$ cat src/rtl/loader_fb_sched.sv
// loader_fb_sched: streams one frame of bytes into the CHR back buffer and flips
// buffer_num on the first vblank acknowledge after the last write has completed.
module loader_fb_sched #(
  parameter int unsigned BUF_BYTES = 16384,
  parameter int unsigned ADDR_BITS = 15,
  parameter int unsigned TIMEOUT   = 255
) (
  input  logic                 clk,
  input  logic                 rst_n,
  input  logic                 start_i,
  input  logic                 abort_i,
  input  logic [7:0]           in_data_i,
  input  logic                 in_valid_i,
  output logic                 in_ready_o,
  output logic [ADDR_BITS-1:0] mem_addr_o,
  output logic [7:0]           mem_wdata_o,
  output logic                 mem_req_o,
  input  logic                 mem_ack_i,
  input  logic                 frame_tick_i,
  output logic                 buffer_num_o,
  output logic                 busy_o,
  output logic                 frame_done_o,
  output logic                 error_o
);

  localparam int unsigned OFF_W = ADDR_BITS - 1;
  localparam int unsigned TMO_W = $clog2(TIMEOUT + 1);

  typedef enum logic [1:0] {
    S_IDLE,
    S_FILL,
    S_WAIT
  } state_t;

  state_t               state_q;
  logic [OFF_W-1:0]     offset_q;
  logic [OFF_W-1:0]     offset_d;
  logic [TMO_W-1:0]     tmo_q;
  logic [TMO_W-1:0]     tmo_d;
  logic                 back_buf_q;
  logic                 abort_pend_q;
  logic                 buffer_num_q;
  logic                 in_ready_q;
  logic                 mem_req_q;
  logic [ADDR_BITS-1:0] mem_addr_q;
  logic [7:0]           mem_wdata_q;
  logic                 busy_q;
  logic                 frame_done_q;
  logic                 error_q;
  logic                 last_byte;
  logic                 tmo_hit;
  logic                 aborting;

  // Datapath helpers for the handshake/timeout bookkeeping
  always_comb begin
    offset_d  = offset_q + OFF_W'(1);
    tmo_d     = tmo_q + TMO_W'(1);
    last_byte = (offset_q == OFF_W'(BUF_BYTES - 1));
    tmo_hit   = (tmo_q == TMO_W'(TIMEOUT - 1));
    aborting  = abort_pend_q | abort_i;
  end

  always_ff @(posedge clk) begin
    if (!rst_n) begin
      state_q      <= S_IDLE;
      offset_q     <= '0;
      tmo_q        <= '0;
      back_buf_q   <= 1'b0;
      abort_pend_q <= 1'b0;
      buffer_num_q <= 1'b0;
      in_ready_q   <= 1'b0;
      mem_req_q    <= 1'b0;
      mem_addr_q   <= '0;
      mem_wdata_q  <= '0;
      busy_q       <= 1'b0;
      frame_done_q <= 1'b0;
      error_q      <= 1'b0;
    end else begin
      frame_done_q <= 1'b0;
      error_q      <= 1'b0;
      case (state_q)
        S_IDLE: begin
          if (start_i) begin
            state_q      <= S_FILL;
            busy_q       <= 1'b1;
            in_ready_q   <= 1'b1;
            offset_q     <= '0;
            back_buf_q   <= ~buffer_num_q;
            abort_pend_q <= 1'b0;
          end
        end

        S_FILL: begin
          if (start_i) error_q <= 1'b1;
          if (!mem_req_q) begin
            if (abort_i) begin
              state_q    <= S_IDLE;
              busy_q     <= 1'b0;
              in_ready_q <= 1'b0;
            end else if (in_valid_i && in_ready_q) begin
              mem_req_q   <= 1'b1;
              in_ready_q  <= 1'b0;
              mem_addr_q  <= {back_buf_q, offset_q};
              mem_wdata_q <= in_data_i;
              tmo_q       <= '0;
            end
          end else if (mem_ack_i) begin
            mem_req_q <= 1'b0;
            if (aborting) begin
              state_q      <= S_IDLE;
              busy_q       <= 1'b0;
              abort_pend_q <= 1'b0;
            end else if (last_byte) begin
              state_q <= S_WAIT;
            end else begin
              offset_q   <= offset_d;
              in_ready_q <= 1'b1;
            end
          end else if (tmo_hit) begin
            // Memory never answered: give up on the frame without flipping
            mem_req_q    <= 1'b0;
            state_q      <= S_IDLE;
            busy_q       <= 1'b0;
            abort_pend_q <= 1'b0;
            if (!aborting) error_q <= 1'b1;
          end else begin
            tmo_q <= tmo_d;
            if (abort_i) abort_pend_q <= 1'b1;
          end
        end

        S_WAIT: begin
          if (start_i) error_q <= 1'b1;
          if (abort_i) begin
            state_q <= S_IDLE;
            busy_q  <= 1'b0;
          end else if (frame_tick_i) begin
            state_q      <= S_IDLE;
            busy_q       <= 1'b0;
            buffer_num_q <= ~buffer_num_q;
            frame_done_q <= 1'b1;
          end
        end

        default: begin
          state_q    <= S_IDLE;
          busy_q     <= 1'b0;
          in_ready_q <= 1'b0;
          mem_req_q  <= 1'b0;
        end
      endcase
    end
  end

  assign in_ready_o   = in_ready_q;
  assign mem_addr_o   = mem_addr_q;
  assign mem_wdata_o  = mem_wdata_q;
  assign mem_req_o    = mem_req_q;
  assign buffer_num_o = buffer_num_q;
  assign busy_o       = busy_q;
  assign frame_done_o = frame_done_q;
  assign error_o      = error_q;

endmodule

$ cat config.mk
export PLATFORM = ihp-sg13g2
export DESIGN_NAME = loader_fb_sched
export DESIGN_NICKNAME = d
export VERILOG_FILES = /design/src/rtl/loader_fb_sched.sv
export SDC_FILE = /design/constraint.sdc
export NUM_CORES = 1
export LEC_CHECK = 0
export ABC_AREA = 1
export BUFFER_PORTS_ARGS = -buffer_cell sg13g2_buf_2
export CAP_MARGIN = 10
export CORE_ASPECT_RATIO = 2
export CORE_MARGIN = 20
export CORE_UTILIZATION = 40
export DETAILED_ROUTE_END_ITERATION = 16
export GPL_ROUTABILITY_DRIVEN = 0
export PLACE_DENSITY = 0.65
export SLEW_MARGIN = 40
export SYNTH_ARGS = -nofsm -noshare
export SYNTH_HDL_FRONTEND = slang
export SYNTH_SLANG_ARGS = --single-unit
$ cat constraint.sdc
create_clock -name clk -period 2.1 [get_ports clk]
set_input_delay 0.42 -clock clk [delete_from_list [all_inputs] [get_ports clk]]
set_output_delay 0.42 -clock clk [all_outputs]
set_load 0.01 [all_outputs]
== Yosys cells after proc, flatten, opt, wreduce, memory -nomap -nowiden ==
Cells that the tools add are included.
Cells by class
  add/subtract/negate cells: 2
  eq/ne operators: 23
  muxes and demuxes: 56
  bitwise logic cells: 6
  reductions and logical operators: 15
Operators by type and width (count)
  $mux 14: 5
  $mux 8: 5
  $mux 1: 30
  $pmux 14 s2: 1
  $reduce_and 5->1: 4
  $mux 2: 9
  $ne 3x3->1 const B: 6
  $ne 4x4->1 const B: 4
  $add 14x1->14 const B: 1
  $eq 14x14->1 const B: 1
  $ne 2x2->1 const B: 7
  $reduce_and 6->1: 2
  $add 8x1->8 const B: 1
  $eq 8x8->1 const B: 1
  $pmux 1 s2: 3
  $pmux 1 s3: 2
  $pmux 2 s3: 1
  $ne 5x5->1 const B: 1
  $not 1->1: 5
  $reduce_and 4->1: 1
  $reduce_bool 2->1: 2
  $reduce_and 3->1: 1
  $reduce_or 3->1: 1
  $eq 2x1->1 const B: 1
  7 further kinds: 7
Word-level totals
  register bits after elaboration: 55
  input port bits: 15
  logic and storage cells: 115

== Depth between registers and ports, before layout ==
Gate-level depths: netlist (run 1).
  depth after elaboration: 6
  depth in mapped cells: 14
  depth with buffers taken out: 14

== Worst setup path before layout (run 1) ==
OpenSTA, ideal clock, no wires.
  path kind: register -> register
  start: reg offset_q[1]
  end: reg offset_q[6]
  data arrival time: 1.445 ns
  slack: 0.536 ns
  stages on the path, launching flop included: 14
  path buffers: 1
  clock period less this slack: 1.564 ns
  cells stage by stage: dfrbpq_1 -> nand2_2 -> nor3_2 -> nand3_1 -> nor3_2 -> nand3_1 -> nor3_2 -> nand3_1 -> nand2_2 -> nand2_2 -> buf_4 -> nand3_1 -> nand2_1 -> nor2_2
Between the ends
  longest elaborated chain between the ends: 6
  elaborated cells on any way between the ends: 9
  those cells by class: 1 x add/sub; 2 x eq/ne; 5 x mux; 1 x reduce/logical
RTL lines
  from (decl): RTL line 36  | logic [OFF_W-1:0] offset_q;
  from (signal assigned): RTL line 116  | offset_q <= offset_d;
  $add 14x1->14: RTL line 56  | offset_d = offset_q + OFF_W'(1);
  $mux 14: RTL line 113  | end else if (last_byte) begin
  $mux 14: RTL line 109  | if (aborting) begin
  $mux 14: RTL line 107  | end else if (mem_ack_i) begin
  $mux 14: RTL line 95  | if (!mem_req_q) begin
  $pmux 14 s2: RTL line 81  | case (state_q)
Parallel ways exist; a longest one is shown, timed or not. The select of a mux whose other input is x is not followed.
A chain may end at the register's enable or synchronous reset.

== Worst setup path after layout (run 1) ==
  start: reg offset_q[1]
  end: reg offset_q[7]
Same word-level chain as after synthesis.

==> flow_summary.yaml, run 1 <==
detailed_routing:
  wl_per_cell_um: 18.6
  viasPerCell: 5.12
  vias: 2407
  metal3_length_um: 3090
  wl_metal4_um: 260
  drt-metal2-wl_um: 5410
  top_layer: "Metal4"
  routed_wl_um: 8760
  dr.pass1.iters: 4
  drc: 0
  postRouteAntennaNets: 0
  drt-initial-drc-count: 117
die:
  row_count: 41
  taps: 0
  start_util_pct: 41.5
  die_y_um: 200
  fp.dieArea_um2: 24000
  coreArea_um2: 12300
  dieWidth_um: 120
  io_pins: 44
synth:
  yosys_warnings: 1
  syn-cell-area_um2: 5130
  synth.distinct_cells: 23
  seq_area_frac_synth_pct: 52.5
  syn_avg_cell_area_um2: 14.6
  synthCells: 352
  synth-seq-cells: 55
  synth_ff_type: "dfrbpq_1"
cts:
  clk_pin_slew_ps: 30
  tritoncts: "done"
  hold_buffers: 0
  worstSkewPairLatency_ps: 180
  cts_buffers: 9
  post-cts-setup-buffers: 0
  cts_htree_levels: 3
  clock-sinks: 55
  cts_root_buf: "buf_8"
  clock_path_buffers: 2
  ctsResizeCount: 0
timing:
  min_period_ps: 1900
  drv_fanout: 0
  tightest_slew_ps: 258
  setup-violations-final: 0
  finalWorstSetupSlack_ps: 204
  clock.fmax_mhz: 527
  slew_headroom_pct: 89.7
  slew_viol_final: 0
  finalCritPeriodShare_pct: 90.3
  fin_skew_ps: 3.12
  hold_viol_final: 0
placed_design:
  dp_hpwl_um: 7130
  numPortBuffers: 43
  dp_slack_ps: 197
worst_setup_path:
  rr_worst_depth: 14
  reg2reg_from: "offset_q[1]"
  arrival_ps: 1960
  cp_top_family: "simple AND/OR/NAND/NOR gates"
  cp.required_ps: 2160
  crit_type: "reg2reg"
  endpoint_kind: "flip-flop"
  regToRegSetupSlack_ps: 200
  critical_path_peak_fanout: 8
  crit_buf_inv: 2
  crit_path_frequent_cell: "nand2_2"
  path_cells: "nand2_2 > nor3_2 > nand3_1 > nor3_2 > nand3_1 > nor3_2 > nand3_1 > nand2_2 > nand2_2 > nand2_2 > inv_4 > buf_1 > nor2_2 > nor2_2"
  slowest_stage: "dfrbpq_1"
  cp_slowest_stage_delay_ps: 220
  cp-start-kind: "flip-flop"
  r2r-end: "offset_q[7]"
power_and_ir_drop:
  power_frac_comb_pct: 7.0
  switching_share_pct: 16.2
  seqPwrFrac_pct: 67.6
  power_density_nw_per_um2: 352
  p_switching_uw: 353
  power_frac_clock_pct: 25.4
  p_leak_nw: 402
  p_int_mw: 1.83
  vdd_drop_max_uv: 1810
global_routing:
  grt_pass1_vias: 2343
  grt_usage_pct: 5.29
  antenna_found_initial: 0
  grt_pass1_wl_um: 14000
  grt_max_degree: 9
  grt_overflow: 0
min_path:
  hold-path-cell-count: 2
  worstHoldStart: "mem_wdata_o[2]"
  hold_class: "reg2reg"
  whs_endpoint: "mem_wdata_o[2]"
finish:
  seqCellArea_um2: 2690
  antenna_cells: 0
  area_delta_synth_final_pct: 20.7
  drive_gt1_share_pct: 17.2
  multi_input_area_um2: 1980
  fillers: 761
  fin_nets: 486
  fin_util_pct: 50.1
run:
  drv_cap: 0
status:
  status: "finished clean"
==> worst max path at each step <==
stage	slack [ps]	endpoint	startpoint	cells past startpoint
6_report	200	offset_q[7]	offset_q[1]	14
5_1_grt	-2	offset_q[8]	offset_q[0]	14
4_1_cts	190	offset_q[8]	offset_q[0]	14
3_5_place_dp	200	offset_q[8]	offset_q[0]	14
3_3_place_gp	310	offset_q[6]	offset_q[1]	14
2_1_floorplan	540	offset_q[6]	offset_q[1]	13
==> per-stage QoR <==
step	power (mW)	hold slack, ps	std cells	cell area, um^2	TNS (ps)
finish	2.18	284	470	6190	0
global route	2.26	295	470	6190	-1.54
floorplan	1.60	266	406	5520	0
detailed placement	1.64	278	457	5950	0
CTS	2.20	287	467	6170	0
global placement	1.64	274	457	5950	0
==> worst min-delay path: stages, from the launching register on <==
cell and delay (ps):
dfrbpq_1 170, inv_1 30, a21oi_1 50
==> final cells by class <==
type	count	share of cell area (%)
Sequential cell	55	43.5
Timing Repair Buffer	68	9.23
Clock inverter	1	0.0879
Clock buffer	9	3.43
Inverter	59	5.27
Tie cell	55	6.45
Multi-Input combinational cell	223	32.0
==> synth_stat cells, types with 2 or more instances <==
cell | n | share of area (%)
nor2_2 | 16 | 3.4
nand2b_1 | 8 | 1.4
nand2_1 | 36 | 5.1
nor2_1 | 30 | 4.2
nor3_1 | 13 | 2.3
and2_1 | 4 | 0.71
a21oi_1 | 41 | 7.3
nor3_2 | 3 | 0.96
o21ai_1 | 32 | 5.7
dfrbpq_1 | 55 | 53
nand3_1 | 26 | 4.6
buf_1 | 11 | 1.6
buf_4 | 2 | 0.57
inv_1 | 58 | 6.2
nand2_2 | 9 | 1.9
==> cells in the final DEF (no fill, tap or decap) <==
master / netlist / routed
nand2_1: 36 / 36
buf_8: 0 / 9
nor2_1: 30 / 30
inv_1: 58 / 59
nor2b_1: 1 / 1
inv_4: 1 / 1
and2_1: 4 / 4
nor3_2: 3 / 3
a221oi_1: 1 / 1
and3_1: 1 / 1
nor2_2: 16 / 16
nand3_1: 26 / 26
nor4_1: 1 / 1
o21ai_1: 32 / 32
nand2b_1: 8 / 8
nor3_1: 13 / 13
buf_1: 11 / 25
buf_2: 1 / 43
nand2_2: 9 / 9
tiehi: 1 / 55
dfrbpq_1: 55 / 55
nand4_1: 1 / 1
a21oi_1: 41 / 41
==> state kept, by name, indices dropped and copies added, names as in the netlist, 2 cells and up <==
register / flops
state_q: 2
mem_wdata_o: 8
offset_q: 14
tmo_q: 8
mem_addr_o: 15
==> cells by family (layout without fill, tap and decap cells) <==
kind of cell	Yosys count	in the layout	synth area share, %
buffers and inverters	73	137	8.67
and+or+nand+nor	149	149	25.5
DFF	55	55	52.5
other	1	55	0.141
AOI/OAI and AO/OA	74	74	13.2
==> per-layer routing <==
metal / GRT usage, % / up-vias
Metal4: 0 / 0
Metal1: - / 1359
Metal2: 15.8 / 999
Metal5: 0 / -
Metal3: 6.50 / 49
==> power groups by stage <==
stage          sequential [mW]  combinational [mW]  clock [mW]
2_1_floorplan             1.49               0.109           0
3_3_place_gp              1.49               0.148           0
3_5_place_dp              1.49               0.151           0
4_1_cts                   1.48               0.151       0.576
5_1_grt                   1.48               0.173       0.612
6_report                  1.48               0.152       0.554
(Power assumes the default switching activity.)
==> run 2: changes to the inputs <==
Settings changed: RECOVER_POWER set to 50.
==> flow_summary.yaml, run 2 (synthesis results as in run 1) <==
detailed_routing:
  drc: 0
  routed_wl_um: 8700
  postRouteAntennaNets: 0
  dr.pass1.iters: 4
  wl_metal4_um: 329
  viasPerCell: 5.12
  metal3_length_um: 3060
  vias: 2406
  drt-metal2-wl_um: 5310
  drt-initial-drc-count: 97
  wl_per_cell_um: 18.5
  top_layer: "Metal4"
finish:
  antenna_cells: 0
  fin_util_pct: 49.7
  largest_register_ffs: 15
  fin_cells: 470
  mostFrequentLayoutCells: "59 x inv_1, 55 x dfrbpq_1, 55 x tiehi, 55 x buf_1, 41 x a21oi_1"
  area_delta_synth_final_pct: 19.7
  drive_gt1_share_pct: 10.9
  layout_commonest_cell: "inv_1"
  fin_nets: 486
run:
  drv_cap: 0
power_and_ir_drop:
  finalPower_mw: 2.18
  vdd_drop_max_uv: 1800
  p_leak_nw: 401
  power_density_nw_per_um2: 355
placed_design:
  dp_hpwl_um: 7130
  dp_slack_ps: 197
  placed_cells: 457
  numPortBuffers: 43
die:
  start_util_pct: 41.5
  fp.dieArea_um2: 24000
  row_count: 41
  dieWidth_um: 120
  die_y_um: 200
  coreArea_um2: 12300
  io_pins: 44
  taps: 0
timing:
  finalSetupTns_ps: 0
  finalCritPeriodShare_pct: 90.0
  drv_fanout: 0
  slew_headroom_pct: 89.8
  fin_skew_ps: 3.31
  slew_viol_final: 0
  min_period_ps: 1890
  clock.fmax_mhz: 529
  tightest_slew_ps: 257
  hold_viol_final: 0
  finalWorstSetupSlack_ps: 210
  setup-violations-final: 0
cts:
  cts_htree_levels: 3
  post-cts-setup-buffers: 0
  worstSkewPairLatency_ps: 180
  cts_buffers: 9
  clock_path_buffers: 2
  hold_buffers: 0
  clk_pin_slew_ps: 30
  cts_root_buf: "buf_8"
  clock-sinks: 55
  tritoncts: "done"
  ctsResizeCount: 0
worst_setup_path:
  critical_path_peak_fanout: 8
  crit_type: "reg2reg"
  cp.required_ps: 2160
  path_cells: "nand2_2 > nor3_2 > nand3_1 > nor3_2 > nand3_1 > nor3_2 > nand3_1 > nand2_2 > nand2_2 > nand2_2 > inv_4 > buf_1 > nor2_2 > nor2_2"
  slowest_stage: "dfrbpq_1"
  cp_slowest_stage_delay_ps: 220
  arrival_ps: 1950
  crit_path_frequent_cell: "nand2_2"
  cp-start-kind: "flip-flop"
  endpoint_kind: "flip-flop"
global_routing:
  grt_pass1_vias: 2343
  antenna_found_initial: 0
  grt_overflow: 0
  grt_max_degree: 9
  grt_usage_pct: 5.29
  grt_pass1_wl_um: 14000
min_path:
  hold_class: "reg2reg"
status:
  status: "finished clean"
run 2: cell count changes in the layout (fill, tap and decap cells not counted):
cell   delta
buf_2    -30
buf_1    +30
run 2: per-stage QoR:
step / area, um^2 / hold WS (ps)
after global placement: 5950 / 274
final: 6140 / 283
after global routing: 6140 / 294
after detailed placement: 5950 / 278
after floorplan: 5520 / 266
after CTS: 6170 / 287
run 2: routing by layer:
metal	up-vias	GRT usage [%]
Metal1	1359	-
Metal2	993	15.8
Metal3	54	6.50
Metal4	0	0
Metal5	-	0
run 2: cell type report:
| type | count | area (um^2) |
|---|---|---|
| multi-input combinational | 223 | 1980 |
| clock buffer | 9 | 212 |
| clock inverter | 1 | 5.44 |
| fill | 777 | 6210 |
| timing repair buffer | 68 | 517 |
| inverter | 59 | 327 |
| sequential | 55 | 2690 |
| tie | 55 | 399 |
run 2: final timing paths:
| path | from | end | slack [ps] | cells after the start |
|---|---|---|---|---|
| max | offset_q[1] | offset_q[7] | 210 | 14 |
| min | mem_addr_o[12] | mem_addr_o[12] | 280 | 2 |
| max reg2reg | offset_q[1] | offset_q[7] | 210 | 14 |
| min reg2reg | mem_addr_o[12] | mem_addr_o[12] | 280 | 2 |
run 2: critical path, delay by kind of cell (launching register included):
family                 cells  cell delay, ps
buffers and inverters      2             210
and+or+nand+nor           12            1350
DFF                        1             220
run 2: report_power, final:
part	internal (mW)	switching, mW	total (mW)
logic	0.0518	0.0981	0.150
registers	1.46	0.0173	1.48
clock network	0.317	0.238	0.555
total	1.83	0.354	2.18
==> run 3: changes to the inputs <==
Settings changed: BUFFER_PORTS_ARGS -buffer_cell sg13g2_buf_2 to -buffer_cell sg13g2_buf_1, PLACE_DENSITY 0.65 to not set.
==> flow_summary.yaml, run 3 (synthesis results as in run 1) <==
worst_setup_path:
  reg2reg_from: "offset_q[1]"
  regToRegSetupSlack_ps: 210
  cp.required_ps: 2160
  arrival_ps: 1950
  endpoint_kind: "flip-flop"
  r2r-end: "offset_q[1]"
  critical_path_peak_fanout: 8
  cp-start-kind: "flip-flop"
  crit_type: "reg2reg"
  rr_worst_depth: 14
die:
  taps: 0
  io_pins: 44
  dieWidth_um: 120
  coreArea_um2: 12300
  row_count: 41
  die_y_um: 200
  start_util_pct: 41.5
  fp.dieArea_um2: 24000
finish:
  drive_gt1_share_pct: 8.35
  antenna_cells: 0
  mostFrequentLayoutCells: "64 x buf_1, 59 x inv_1, 55 x dfrbpq_1, 55 x tiehi, 41 x a21oi_1"
  layout_commonest_cell: "buf_1"
  fillers: 772
  area_delta_synth_final_pct: 18.8
  fin_area_um2: 6090
  fin_util_pct: 49.4
  largest_register_ffs: 15
  fin_nets: 483
cts:
  worstSkewPairLatency_ps: 170
  clk_pin_slew_ps: 30
  clock_path_buffers: 2
  hold_buffers: 0
  tritoncts: "done"
  ctsResizeCount: 0
  cts_htree_levels: 3
  cts_root_buf: "buf_8"
  clock-sinks: 55
  cts_buffers: 9
  post-cts-setup-buffers: 0
detailed_routing:
  wl_per_cell_um: 18.2
  drt-initial-drc-count: 97
  metal3_length_um: 3060
  routed_wl_um: 8500
  dr.pass1.iters: 4
  drc: 0
  postRouteAntennaNets: 0
  viasPerCell: 5.04
  drt-metal2-wl_um: 5090
  vias: 2354
  wl_metal4_um: 343
placed_design:
  placed_cell_area_um2: 5880
  numPortBuffers: 43
  dp_hpwl_um: 7070
timing:
  setup-violations-final: 0
  min_period_ps: 1890
  hold_viol_final: 0
  finalSetupTns_ps: 0
  tightest_slew_ps: 256
  rsz0062_at_grt: "false"
  fin_skew_ps: 2.58
  clock.fmax_mhz: 529
  drv_fanout: 0
  slew_viol_final: 0
  finalCritPeriodShare_pct: 90.1
  slew_headroom_pct: 89.8
global_routing:
  grt_pass1_wl_um: 13700
  grt_max_degree: 9
  grt_usage_pct: 5.18
  antenna_found_initial: 0
  grt_pass1_vias: 2228
  grt_overflow: 0
power_and_ir_drop:
  switching_share_pct: 16.1
  power_frac_comb_pct: 6.8
  power_density_nw_per_um2: 357
  p_int_mw: 1.83
  p_switching_uw: 350
  power_frac_clock_pct: 25.4
  seqPwrFrac_pct: 67.8
  p_leak_nw: 405
  vdd_drop_max_uv: 1930
min_path:
  hold-path-cell-count: 2
  worstHoldStart: "mem_addr_o[12]"
  whs_endpoint: "mem_addr_o[12]"
  hold_class: "reg2reg"
run:
  drv_cap: 0
status:
  status: "finished clean"
==> run 3: worst max-delay path by stage <==
stage / from / to / slack [ps]
3_5_place_dp: offset_q[1] / offset_q[1] / 220
3_3_place_gp: offset_q[1] / offset_q[3] / 320
6_report: offset_q[1] / offset_q[1] / 210
4_1_cts: offset_q[1] / offset_q[1] / 220
2_1_floorplan: offset_q[1] / offset_q[6] / 540
5_1_grt: offset_q[1] / offset_q[1] / 60
==> run 3: cell type report <==
class                           instances  area [um^2]  share of cell area (%)
Multi-Input combinational cell        223         1980                    32.5
Clock buffer                            9          212                    3.48
Timing Repair Buffer                   65          474                    7.77
Sequential cell                        55         2690                    44.2
Clock inverter                          1         5.44                  0.0893
Inverter                               59          327                    5.36
Tie cell                               55          399                    6.55
==> run 3: routing by layer <==
layer / track usage [%] / up-vias / part of all wire (%)
Metal4: 0.0199 / 0 / 4.0
Metal3: 6.40 / 54 / 36
Metal2: 15.5 / 954 / 60
Metal1: - / 1346 / -
Metal5: 0 / - / 0
==> run 3: power by group through the flow <==
stage | combinational (mW) | clock, mW | sequential (mW)
3_3_place_gp | 0.144 | 0 | 1.49
2_1_floorplan | 0.109 | 0 | 1.49
3_5_place_dp | 0.147 | 0 | 1.49
4_1_cts | 0.148 | 0.571 | 1.48
6_report | 0.148 | 0.552 | 1.48
5_1_grt | 0.167 | 0.614 | 1.48
==> run 3: stage by stage <==
| step | hold WS (ps) | instances | worst slack, ps | power (mW) |
|---|---|---|---|---|
| 4_1_cts | 286 | 467 | 219 | 2.19 |
| 6_report | 281 | 467 | 209 | 2.18 |
| 3_5_place_dp | 277 | 457 | 223 | 1.64 |
| 5_1_grt | 298 | 467 | 58.6 | 2.26 |
| 2_1_floorplan | 266 | 406 | 536 | 1.60 |
| 3_3_place_gp | 273 | 457 | 320 | 1.63 |
==> run 3: worst max-delay path, cell delays in order (launching register included) <==
cell and delay (ps):
dfrbpq_1 230, nand2_2 110, nor3_2 110, nand3_1 130, nor3_2 120, nand3_1 180, nor3_2 160, nand3_1 150
nand2_2 60, nand2_2 110, nand2_2 100, inv_4 40, buf_2 140, nor2_2 80, nor2_1 50
